`src/rtl/sn74xxxx_pkg.sv`:
```
// sn74xxxx_pkg: shared defaults and helpers for the SN74xxxx-style logic blocks
//   SN74595_WIDTH_DEFAULT : default shift/storage register width
//   SYNC_STAGES_DEFAULT   : default synchroniser depth for external strobes
//   strobe_latency()      : C edges from first high sample of a strobe to its action
package sn74xxxx_pkg;
   localparam int SN74595_WIDTH_DEFAULT = 8;
   localparam int SYNC_STAGES_DEFAULT = 2;
   function automatic int strobe_latency(input int stages);
      return stages;
   endfunction
endpackage

```
`src/rtl/strobe_sync_edge.sv`:
```
// strobe_sync_edge: synchroniser chain plus edge-history flop for one external strobe
//   C     : system clock, rising edge
//   nR    : asynchronous active-low reset; chain and history load RESET_VAL
//   d     : asynchronous input level
//   level : synchronised level (d itself when STAGES=0)
//   rise  : one-cycle pulse when level goes 0->1
module strobe_sync_edge
   import sn74xxxx_pkg::*;
#(
   parameter int STAGES = SYNC_STAGES_DEFAULT,
   parameter bit RESET_VAL = 1'b0
) (
   input  logic C,
   input  logic nR,
   input  logic d,
   output logic level,
   output logic rise
);
   logic hist;
   if (STAGES == 0) begin : g_bypass
      assign level = d;
   end else begin : g_sync
      logic [STAGES-1:0] stg;
      always_ff @(posedge C or negedge nR)
         if (!nR) stg <= {STAGES{RESET_VAL}};
         else stg <= (stg << 1) | STAGES'(d);
      assign level = stg[STAGES-1];
   end
   always_ff @(posedge C or negedge nR)
      if (!nR) hist <= RESET_VAL;
      else hist <= level;
   assign rise = level & ~hist;
endmodule

```
`src/rtl/shift_register_74595.sv`:
```
// shift_register_74595: single-clock SN74HC595 model (serial-in shift register + storage latch)
//   C       : system clock, rising edge
//   nR      : asynchronous active-low reset
//   ser     : serial data in
//   srclk   : shift strobe, sampled and edge-detected on C
//   rclk    : storage latch strobe, sampled and edge-detected on C
//   srclr_n : shift register clear, active low, synchronised
//   oe_n    : output enable, active low, combinational
//   q       : storage register contents, q[0]=QA
//   q_oe    : drive-enable for q (~oe_n)
//   qh_s    : serial out for cascading, last shift register bit
module shift_register_74595
   import sn74xxxx_pkg::*;
#(
   parameter int WIDTH = SN74595_WIDTH_DEFAULT,
   parameter int SYNC_STAGES = SYNC_STAGES_DEFAULT
) (
   input  logic             C,
   input  logic             nR,
   input  logic             ser,
   input  logic             srclk,
   input  logic             rclk,
   input  logic             srclr_n,
   input  logic             oe_n,
   output logic [WIDTH-1:0] q,
   output logic             q_oe,
   output logic             qh_s
);
   logic [WIDTH-1:0] sr, st;
   logic ser_s, srclk_s, rclk_s, clr_s;
   logic ser_rise_unused, clr_rise_unused, srclk_rise, rclk_rise;
   // ser goes through the same depth as srclk so data stays aligned with its strobe
   strobe_sync_edge #(.STAGES(SYNC_STAGES), .RESET_VAL(1'b0)) u_ser (
      .C(C), .nR(nR), .d(ser), .level(ser_s), .rise(ser_rise_unused));
   // strobes reset high so a level held across reset release is not seen as an edge
   strobe_sync_edge #(.STAGES(SYNC_STAGES), .RESET_VAL(1'b1)) u_srclk (
      .C(C), .nR(nR), .d(srclk), .level(srclk_s), .rise(srclk_rise));
   strobe_sync_edge #(.STAGES(SYNC_STAGES), .RESET_VAL(1'b1)) u_rclk (
      .C(C), .nR(nR), .d(rclk), .level(rclk_s), .rise(rclk_rise));
   strobe_sync_edge #(.STAGES(SYNC_STAGES), .RESET_VAL(1'b1)) u_clr (
      .C(C), .nR(nR), .d(srclr_n), .level(clr_s), .rise(clr_rise_unused));
   // st samples the pre-update sr, so a simultaneous shift or clear is not yet visible
   always_ff @(posedge C or negedge nR)
      if (!nR) begin
         sr <= '0;
         st <= '0;
      end else begin
         if (!clr_s) sr <= '0;
         else if (srclk_rise) sr <= {sr[WIDTH-2:0], ser_s};
         if (rclk_rise) st <= sr;
      end
   assign q = st;
   assign qh_s = sr[WIDTH-1];
   assign q_oe = ~oe_n;
endmodule
```
`config.mk`:
```
export PLATFORM = asap7
export DESIGN_NAME = shift_register_74595
export DESIGN_NICKNAME = d
export VERILOG_FILES = /design/src/rtl/sn74xxxx_pkg.sv /design/src/rtl/strobe_sync_edge.sv /design/src/rtl/shift_register_74595.sv
export SDC_FILE = /design/constraint.sdc
export NUM_CORES = 1
export LEC_CHECK = 0
export BUFFER_PORTS_ARGS = -buffer_cell BUFx2_ASAP7_75t_R
export CAP_MARGIN = 20
export CORE_MARGIN = 1.5
export CORE_UTILIZATION = 56
export CORNER = BC
export CTS_BUF_LIST = BUFx16f_ASAP7_75t_R
export CTS_CLUSTER_SIZE = 20
export DETAILED_ROUTE_END_ITERATION = 16
export GPL_TIMING_DRIVEN = 1
export PLACE_DENSITY = 0.79
export SYNTH_ARGS = -nofsm -noshare
export SYNTH_HDL_FRONTEND = slang
export SYNTH_HIERARCHICAL = 1
export SYNTH_MINIMUM_KEEP_SIZE = 0
export SYNTH_SLANG_ARGS = --single-unit
```
`constraint.sdc`:
```
# times in ps, capacitances in fF
create_clock -name C -period 160 [get_ports C]
set_input_delay 16 -clock C [delete_from_list [all_inputs] [get_ports C]]
set_output_delay 16 -clock C [all_outputs]
set_load 2 [all_outputs]
```
==> impl.org, run 1 <==
** Run status
- The flow ran to the end, and the final reports show no timing, DRC or antenna violations.

** Finish
- The finished layout holds 174 standard cells, fillers aside.
- The number of antenna diodes in the final layout is 0.
- The multi-input combinational cells in the finished layout cover a total of 3.51 µm².
- Final core area utilization :: 77.4%
- Area taken by flip-flops and latches :: 9.86 µm²
- At the end of the flow, the number of nets in the layout was 147.
- Relative to the synthesized area, the layout overhead comes to 27.1%.
- In the final layout, the share of cells above drive strength 1 is 36.2%.
- Fill cell count :: 121

** Timing
- Hold WS :: 0.830 ps
- Setup violations remaining at the end of the flow were counted as 0.
- For this run, the top clock speed supported by timing is 7820 MHz.
- At the pin with the least slew margin, the transition time is 88.0 ps.
- Count of pins over their slew limit :: 0
- Final hold vios :: 0
- Headroom to the max-slew limit came out at 72.5%.
- On the final layout, the worst clock skew is 1.58 ps.
- Setup repair after global routing missed its margin :: false
- For the finished layout, the period the worst path requires is 128 ps.
- Portion of the clock cycle consumed by the worst path in the final layout :: 79.9%
- After layout, the worst setup slack is 32.2 ps.
- In the final timing run, aggregate negative setup slack is 0 ps.

** Setup path
- The worst setup path is of the reg -> reg kind.
- The worst register-to-register path has a setup slack of 32 ps.
- For the worst setup path, the data required time is 175 ps.
- Endpoint of the lowest-slack register-to-register path :: sr[0]
- In this run the critical register-to-register path is launched from u_srclk/g_sync.stg[1].
- Arrival time reported for the critical path endpoint :: 143 ps
- The worst setup path is launched from a register.
- Critical-path maximum fanout :: 16
- The worst setup path is captured at a register.
- The number of cells on the worst reg-to-reg path is 4.
- The most critical setup path has its startpoint at u_srclk/g_sync.stg[1].

** Place
- After detailed placement, the design holds a cell count of 163.
- The HPWL after detailed placement is 140 µm.
- At the end of routability-driven placement, the weighted congestion stood at 0.482.
- Worst slack at placement :: 35.1 ps
- In this run the tool buffered the top-level ports with 16 buffer cells.

** Floorplan
- Once the floorplan was initialized, standard cells occupied 60.9% of the core.
- 17 I/O pins were placed.
- Cell Rows :: 18
- Measured along the y axis, the die boundary spans 8.23 µm.
- The die covers 67.8 µm².
- Horizontal die dimension :: 8.23 µm
- The floorplan step defined a core boundary enclosing 25.2 µm².

** Power and ir drop
- Total leakage power :: 0.00853 µW
- Power spread over the standard cell area amounts to 28300 mW/mm².
- Largest voltage drop on the vdd net :: 0.0157 V

** Clocking
- Worst-case clock buffer depth :: 2
- In this run the number of H-tree levels came out at 1.
- TritonCTS built the clock tree.
- Latest clock arrival within the worst-skew pair :: 29 ps
- Root Buffer :: BUFx16f
- Setup Buffers After CTS :: 0
- Worst-path clk slew :: 9 ps
- TritonCTS Buffers :: 3
- Counting every sink on the clock net gives 26.

** Synthesis
- Count of synthesis-stage warnings from yosys :: 36
- Counting every instance in the synthesized netlist gives 94.
- A synthesized cell averages 0.163 µm².
- After synthesis the cells add up to 15.3 µm².

** Drt
- Detail Route Antenna Nets :: 0
- The first TritonRoute pass finished after 3 iterations.
- Dividing the detail-routed via count by the number of cells gives 4.78.
- In this run, the number of DRC markers left after iteration 0 of detailed routing was 9.
- Residual DRC :: 0
- Dividing the detail-routed wire length by the instance count gives 1.15 µm.
- Total number of vias :: 832
- Post-Route WL :: 200 µm

** Global route
- Number of global-route vias before repair :: 791
- For this run the aggregate overflow at the end of global routing stands at 0.
- In the global route stage, overall resource usage came out at 3.91%.
- Maximum number of pins on one net before global-route repair :: 27
- First-pass GRT wire length :: 331 µm

** Flow run
- Max_cap viols :: 0

** Worst hold path
- Class of the tightest hold or removal check :: in -> async
==> where the power goes <==
part | switching (µW) | internal [µW] | total, µW
clock | 81.3 | 171 | 253
combinational | 41.9 | 37.1 | 79.0
sequential | 11.1 | 210 | 221
total | 134 | 418 | 553
==> registers in the layout, summed over array words and instances, names as in the netlist <==
| register | cells |
|---|---|
| sr | 8 |
| q | 8 |
| u_rclk/hist | 1 |
| u_clr/g_sync.stg | 2 |
| u_srclk/g_sync.stg | 2 |
| u_rclk/g_sync.stg | 2 |
| u_ser/g_sync.stg | 2 |
| u_srclk/hist | 1 |
==> metal layers <==
| layer | up-vias | wire length, µm | track usage (%) |
|---|---|---|---|
| M1 | 334 | - | - |
| M5 | 0 | 5 | 1.66 |
| M4 | 9 | 17 | 2.18 |
| M3 | 33 | 105 | 7.78 |
| M7 | - | 0 | 0 |
| M2 | 456 | 72 | 7.64 |
| M6 | 0 | 0 | 0 |
==> layout by cell type (no fill, tap or decap), drive strengths merged <==
| master | instances |
|---|---|
| BUF | 27 |
| DFFASRHQN | 26 |
| TIEHI | 26 |
| INV | 24 |
| NAND2 | 15 |
| OA21 | 9 |
| OA211 | 7 |
| AND2 | 3 |
| NOR2 | 1 |
==> layout make-up <==
| cell class | count | share of cell area (%) |
|---|---|---|
| Clock buffer | 3 | 4.94 |
| Inverter | 24 | 6.28 |
| Multi-Input combinational cell | 35 | 18.0 |
| Sequential cell | 26 | 50.6 |
| Tap cell | 36 | 5.39 |
| Tie cell | 26 | 5.83 |
| Timing Repair Buffer | 24 | 8.98 |
==> through the flow <==
stage / total power [µW] / cell area [µm²]
floorplan: 279 / 16.3
global placement: 298 / 17.9
detailed placement: 299 / 17.9
CTS: 554 / 19.5
global route: 569 / 19.5
finish: 553 / 19.5
==> how the worst max path moves through the flow <==
stage                        to  slack, ps
after floorplan            q[5]         24
after global placement    sr[0]         36
after detailed placement  sr[0]         35
after CTS                 sr[0]         33
after global routing      sr[0]         30
final                     sr[0]         32
==> worst max-delay path, stage by stage (launching register included) <==
cell and delay [ps]:
DFFASRHQNx1 47, INVx4 8, AND2x4 24, AND2x2 19, OA21x2 15
==> repair_timing <==
item                       in CTS  in global routing
hold endpoints to repair        4                  0
hold buffers                    8                  0
setup endpoints to repair       0                  0
gates resized for setup         0                  0
Power figures use the tool's default switching activity.
==> run 2: changes to the inputs <==
--- a/config.mk
+++ b/config.mk
@@ -7,14 +7,15 @@
 export LEC_CHECK = 0
 export BUFFER_PORTS_ARGS = -buffer_cell BUFx2_ASAP7_75t_R
 export CAP_MARGIN = 20
+export CORE_ASPECT_RATIO = 0.5
 export CORE_MARGIN = 1.5
-export CORE_UTILIZATION = 56
+export CORE_UTILIZATION = 51
 export CORNER = BC
 export CTS_BUF_LIST = BUFx16f_ASAP7_75t_R
 export CTS_CLUSTER_SIZE = 20
 export DETAILED_ROUTE_END_ITERATION = 16
 export GPL_TIMING_DRIVEN = 1
-export PLACE_DENSITY = 0.79
+export PLACE_DENSITY = 0.76
 export SYNTH_ARGS = -nofsm -noshare
 export SYNTH_HDL_FRONTEND = slang
 export SYNTH_HIERARCHICAL = 1
==> constraint.sdc (replaced) <==
# times in ps, capacitances in fF
create_clock -name C -period 110 [get_ports C]
set_input_delay 11 -clock C [delete_from_list [all_inputs] [get_ports C]]
set_output_delay 11 -clock C [all_outputs]
set_load 2 [all_outputs]
==> impl.org, run 2 (synthesized netlist as in run 1, its figures left out) <==
** Timing
- Relative max-transition margin :: 78.3%
- Portion of the clock cycle consumed by the worst path in the final layout :: 110%
- Setup violations remaining at the end of the flow were counted as 17.
- The worst path in the final design needs a cycle of 121 ps, including I/O delays and setup.
- The count of final max-slew check failures came to 0.
- Derived from the worst setup path, the maximum achievable clock frequency is 8280 MHz.
- Setup repair after global routing could not meet its margin everywhere.
- Slew of the pin with the lowest slew margin :: 69.6 ps
- Final worst slack :: -10.7 ps
- On the final layout, the worst clock skew is 2.28 ps.
- Final hold vios :: 0

** Setup path
- Data on the critical path arrives at its endpoint at 135 ps.
- Crit path required time :: 124 ps
- Element type at the critical path end :: register
- The critical path in this run is classified as reg -> reg.
- The worst setup path is launched from a register.
- Worst reg2reg startpoint :: u_rclk/g_sync.stg[1]
- Of all nets on the critical path, the largest fanout is 8.
- Source of the critical timing path :: u_rclk/g_sync.stg[1]
- The worst register-to-register path has a setup slack of -11 ps.

** Global route
- The global routing stage identified its most utilized layer as M2.
- For this run, the total global-route usage over all layers was measured as 3.91%.
- Overflow left after global routing :: 0
- Global routing used 2.50% of the available M4 tracks.
- Global routing used 9.06% of the available M2 tracks.
- For this run, global-route usage on M3 was measured as 6.64%.
- The first global-routing pass estimated 364 µm of wire.
- Maximum number of pins on one net before global-route repair :: 20
- Number of global-route vias before repair :: 788

** Clocking
- Clock latency on the worst-skew pair, taken at its later pin, is 29 ps.
- Worst-case clock buffer depth :: 2
- TritonCTS built the clock tree.
- TritonCTS created 3 clock buffers.
- CTS H-tree depth :: 1
- The cell sitting at the root of the clock tree is a BUFx16f.
- Clock-pin slew was measured on the worst setup and hold paths at 10 ps.
- For this design, the sink count on the clock tree is 26.

** Drt
- M4 wire length :: 26 µm
- In this run the remaining antenna-violating nets after routing total 0.
- Residual DRC :: 0
- After detailed routing, the M3 layer carries 97 µm of wire.
- After detailed routing, the number of vias per cell comes to 5.22.
- Summing over every cut layer, the via total after detailed routing is 893.
- The detailed router finished its first iteration with 9 violations.
- WL M2 :: 87 µm
- Number of detailed-routing iterations run before antenna repair :: 2
- After detailed routing, the average wire length per cell comes to 1.26 µm.
- Post-Route WL :: 215 µm

** Power and ir drop
- Logic gate share of total power :: 15.4%
- IR analysis of the VDD net gives a maximum drop of 0.0136 V.
- Switching part of the total :: 25.1%
- Summed over all nets, the switching power comes to 207 µW.
- For this design the static power due to leakage is 0.00971 µW.
- Sequential power share :: 39.1%
- Internal power :: 619 µW
- The clock network burns 45.6% of the power.
- P per Cell Area :: 40800 mW/mm²

** Finish
- Summing all multi-input logic gate instances after layout gives 4.13 µm².
- For this run, the post-layout net count is 153.
- Area taken by flip-flops and latches :: 9.86 µm²
- In the final layout, the share of cells above drive strength 1 is 42.1%.
- The number of antenna diodes in the final layout is 0.
- The filler cells instantiated in the layout total 145.
- Final core area utilization :: 74.8%
- Final instance area :: 20.3 µm²
- Top library cells by usage in the layout, fill and taps aside :: DFFASRHQNx1, TIEHIx1, BUFx2
- From synthesis to final layout, the design area changed by 32.2%.

** Run status
- Outcome :: complete, but fails checks
- Violations in the final reports :: setup timing

** Floorplan
- Die height :: 6.88 µm
- Core area :: 27.1 µm²
- Horizontal die dimension :: 10.8 µm
- Once the floorplan was initialized, standard cells occupied 56.6% of the core.
- The floorplan has 13 rows.
- The die covers 74.0 µm².
- 17 I/O pins were placed.

** Place
- Summing all placed instances gives a cell area of 17.8 µm².
- Summed over all nets, the half-perimeter wirelength after detailed placement is 144 µm.
- Number of port buffers :: 16
- GP Congestion :: 0.489

** Worst hold path
- The path class of the tightest hold or removal check is in -> async.

** Flow run
- Across the run, the number of max-cap violations was 0.
## run 2: cell count changes in the layout (fill, tap and decap cells not counted), sizes merged
| cell | delta |
|---|---|
| INV | +1 |
| AND2 | +2 |
| BUF | +4 |
## run 2: metrics by stage
stage	cells	hold slack, ps	setup WS [ps]	setup TNS (ps)	power (µW)
2_1_floorplan	115	-14.8	-23.0	-283	411
3_3_place_gp	154	12.0	-13.5	-106	436
3_5_place_dp	154	12.1	-14.9	-120	437
4_1_cts	170	2.60	-9.67	-126	828
5_1_grt	171	3.82	-12.3	-165	849
6_report	171	2.86	-10.7	-139	827
## run 2: worst max-delay path, stage by stage, from the launching register on
cell and delay [ps]:
DFFASRHQNx1 47, INVx4 8, AND2x6 22, NAND2x1 10, OA21x2 16
## run 2: path summary, 6_finish.rpt
kind,cells past startpoint,endpoint
setup reg to reg,4,q[7]
max in group asynchronous,3,q[5]
setup / recovery,4,q[7]
hold / removal,2,u_ser/g_sync.stg[1]
min in group C,3,u_clr/g_sync.stg[0]
hold reg to reg,1,u_rclk/g_sync.stg[1]
## run 2: layer usage
layer,share of wire [%],up-vias
M3,45,48
M6,0,0
M7,0,-
M2,40,490
M1,-,349
M5,1.9,0
M4,12,6
## run 2: area by class of cell
cell class	count	area share [%]
flip-flops and latches	26	48.6
multi-input cells	37	20.3
repair buffers	28	10.6
inverters	24	6.04
tie cells	26	5.61
clock buffers	3	4.74
well taps	26	3.74
clock inverters	1	0.288
## run 2: timing repair
action	CTS	global route
gates resized for setup	7	0
pin swaps	7	4
setup endpoints to repair	17	17
hold buffers	9	0
endpoints found under the hold margin	21	0
setup buffers	1	1
cloned	2	0
## run 2: power by group through the flow
| stage | clock network [µW] | logic, µW | registers (µW) |
|---|---|---|---|
| after detailed placement | 0 | 111 | 326 |
| after floorplan | 0 | 86.5 | 324 |
| after global routing | 390 | 135 | 324 |
| after CTS | 379 | 126 | 323 |
| final | 377 | 127 | 323 |
| after global placement | 0 | 110 | 325 |
==> run 3: changes to the inputs <==
--- a/config.mk
+++ b/config.mk
@@ -5,6 +5,7 @@
 export SDC_FILE = /design/constraint.sdc
 export NUM_CORES = 1
 export LEC_CHECK = 0
+export ABC_AREA = 1
 export BUFFER_PORTS_ARGS = -buffer_cell BUFx2_ASAP7_75t_R
 export CAP_MARGIN = 20
 export CORE_ASPECT_RATIO = 0.5
==> impl.org, run 3 <==
** Place
- Timing analysis after detailed placement gives a worst setup slack of -13.4 ps.
- Routability-driven placement finished with a final weighted congestion of 0.478.
- Cell area after placement :: 19.9 µm²
- Once placement completed, the tool counted placed cells totaling 176.
- The wire-length estimate of the detail-placed layout is 162 µm.
- Number of port buffers :: 16

** Synthesis
- Synthesis produced a netlist whose cell count is 106.
- Post-synthesis cell area :: 16.4 µm²
- Synthesized area per cell :: 0.154 µm²
- Yosys printed 36 warnings.

** Timing
- Relative max-transition margin :: 71.2%
- Subtracting the final worst setup slack from the clock period gives 126 ps.
- Final hold vios :: 0
- After layout, the worst path uses 114% of the clock period.
- Setup violations remaining at the end of the flow were counted as 16.
- For this run, the top clock speed supported by timing is 7940 MHz.
- Final worst slack :: -15.9 ps
- Setup repair after global routing could not meet its margin everywhere.
- Worst clock skew on the final layout :: 1.81 ps
- Hold WS :: 4.28 ps
- The count of final max-slew check failures came to 0.
- Slew of the pin with the lowest slew margin :: 92.2 ps

** Setup path
- Source of the critical timing path :: u_rclk/hist
- Data on the critical path is required at its endpoint by 124 ps.
- Worst reg2reg startpoint :: u_rclk/hist
- Reg-to-reg setup timing slack :: -16 ps
- STA classifies the critical path endpoint as a register.
- Logic depth of the worst register-to-register path :: 5
- Endpoint of the lowest-slack register-to-register path :: q[1]
- The most critical setup path has its endpoint at q[1].
- In this run the worst path has a maximum fanout of 8.
- By startpoint and endpoint, the worst setup path is classified as reg -> reg.
- Type of element launching the critical path :: register
- Arrival time reported for the critical path endpoint :: 140 ps

** Global route
- The first global-routing pass estimated 441 µm of wire.
- Number of global-route vias before repair :: 980
- Across every metal layer, demand over resource in global routing totals 4.51%.
- Maximum number of pins on one net before global-route repair :: 27
- Global routing finished with a remaining overflow of 0.

** Clocking
- CTS built an H-tree with a depth of 1.
- The cell sitting at the root of the clock tree is a BUFx16f.
- CTS tree :: done
- Worst-case clock buffer depth :: 2
- TritonCTS Buffers :: 3
- After clock tree synthesis, the clock-pin slew on the worst setup and hold paths is 10 ps.
- Clock tree synthesis found a total of 26 sinks.
- Latest clock arrival within the worst-skew pair :: 29 ps

** Run status
- Violations in the final reports :: setup timing
- Outcome :: complete, but fails checks

** Drt
- M4 wire length :: 22 µm
- Number of DRC markers after the initial detailed-route iteration :: 14
- For this run, design rule violations remaining after detail routing come to 0.
- Total number of vias :: 990
- Number of detailed-routing iterations run before antenna repair :: 2
- Once detail routing completed, the nets flagged for antenna violations numbered 0.
- Summed over all layers, the routed wires come to 249 µm.
- Summed over all nets, wire length on M3 after detailed routing comes to 126 µm.
- Dividing the detail-routed wire length by the instance count gives 1.30 µm.
- In the routed layout, each cell is associated on average with a via count of 5.16.
- For this block, wires on M2 add up to 93 µm.

** Floorplan
- After floorplanning, the core was divided into 14 placement rows.
- The region available for standard cell placement spans 30.2 µm².
- Area of the die :: 77.2 µm²
- The die is 7.01 µm tall.
- # IOs :: 17
- The initial utilization of the core area, before any placement, comes to 54.2%.
- The floorplan step set the die width to 11.0 µm.

** Power and ir drop
- For this design the ratio of total power to cell area is 37900 mW/mm².
- In this run the static leakage power is 0.0106 µW.
- The worst-case IR drop observed on VDD is 0.0103 V.
- Post-layout total power :: 844 µW

** Worst hold path
- Class of the tightest hold or removal check :: in -> reg
- Cell depth of the worst min-delay path :: 3

** Finish
- For this run, the post-layout net count is 173.
- Excluding fillers, the count of instances in the completed layout stands at 192.
- The post-route netlist has 42.1% of its cells at a drive strength greater than 1.
- Number of antenna repair diodes :: 0
- Top library cells by usage in the layout, fill and taps aside :: DFFASRHQNx1, TIEHIx1, BUFx2
- Compared with the post-synthesis result, the final layout area differs by 36.2%.
- Final instance area :: 22.3 µm²

** Flow run
- Max-cap violations in this run came to 0.
[run 3: cell count changes in the layout (fill, tap and decap cells not counted), moves of 5 or more]
cell | before | now
BUFx3 | 3 | 9
INVx2 | 1 | 6
OA211x2 | 7 | 0
AOI21x1 | 0 | 9
NOR2x1 | 1 | 6
NAND2x2 | 4 | 10
NAND2x1 | 11 | 4
[run 3: per-stage QoR]
stage	utilization [%]	TNS [ps]
4_1_cts	73.0	-158
2_1_floorplan	-	-142
3_3_place_gp	65.9	-140
3_5_place_dp	65.9	-155
5_1_grt	73.8	-250
6_report	73.8	-210
[run 3: how the worst min path moves through the flow]
stage,startpoint,slack [ps],to
after global routing,srclr_n,4,u_clr/g_sync.stg[0]
after detailed placement,ser,12,u_ser/g_sync.stg[0]
after CTS,srclr_n,5,u_clr/g_sync.stg[0]
final,srclr_n,4,u_clr/g_sync.stg[0]
after global placement,srclk,12,u_srclk/g_sync.stg[0]
after floorplan,nR,-15,u_clr/g_sync.stg[0]
[run 3: cell type report]
cell class	instances	area (µm²)
clock buffers	3	0.962
multi-input cells	42	4.87
repair buffers	38	3.19
tie cells	26	1.14
flip-flops and latches	26	9.86
fillers	150	7.92
well taps	28	0.816
inverters	29	1.46
[run 3: where the power goes]
group / switching (µW) / internal, µW / total, µW
combinational: 86.7 / 67.9 / 155
clock: 121 / 249 / 371
sequential: 13.5 / 305 / 319
total: 222 / 623 / 844
[run 3: critical path: stages, from the launching register on]
cell and delay (ps):
DFFASRHQNx1 41, INVx2 9, NOR2x2 10, BUFx6f 19
NAND2x1 10, OA21x2 16
[run 3: timing repair]
item | CTS | global route
gates cloned | 1 | 0
gates resized for setup | 4 | 4
setup buffers | 3 | 0
hold endpoints to repair | 22 | 0
endpoints found under the setup margin | 17 | 17
hold buffers | 9 | 0
pin swaps | 9 | 1
[run 3: metal layers]
| layer | track usage [%] | share of wire (%) |
|---|---|---|
| M7 | 0 | 0 |
| M6 | 0 | 0 |
| M5 | 0.882 | 2.4 |
| M4 | 2.16 | 8.8 |
| M3 | 9.54 | 51 |
| M2 | 9.26 | 37 |
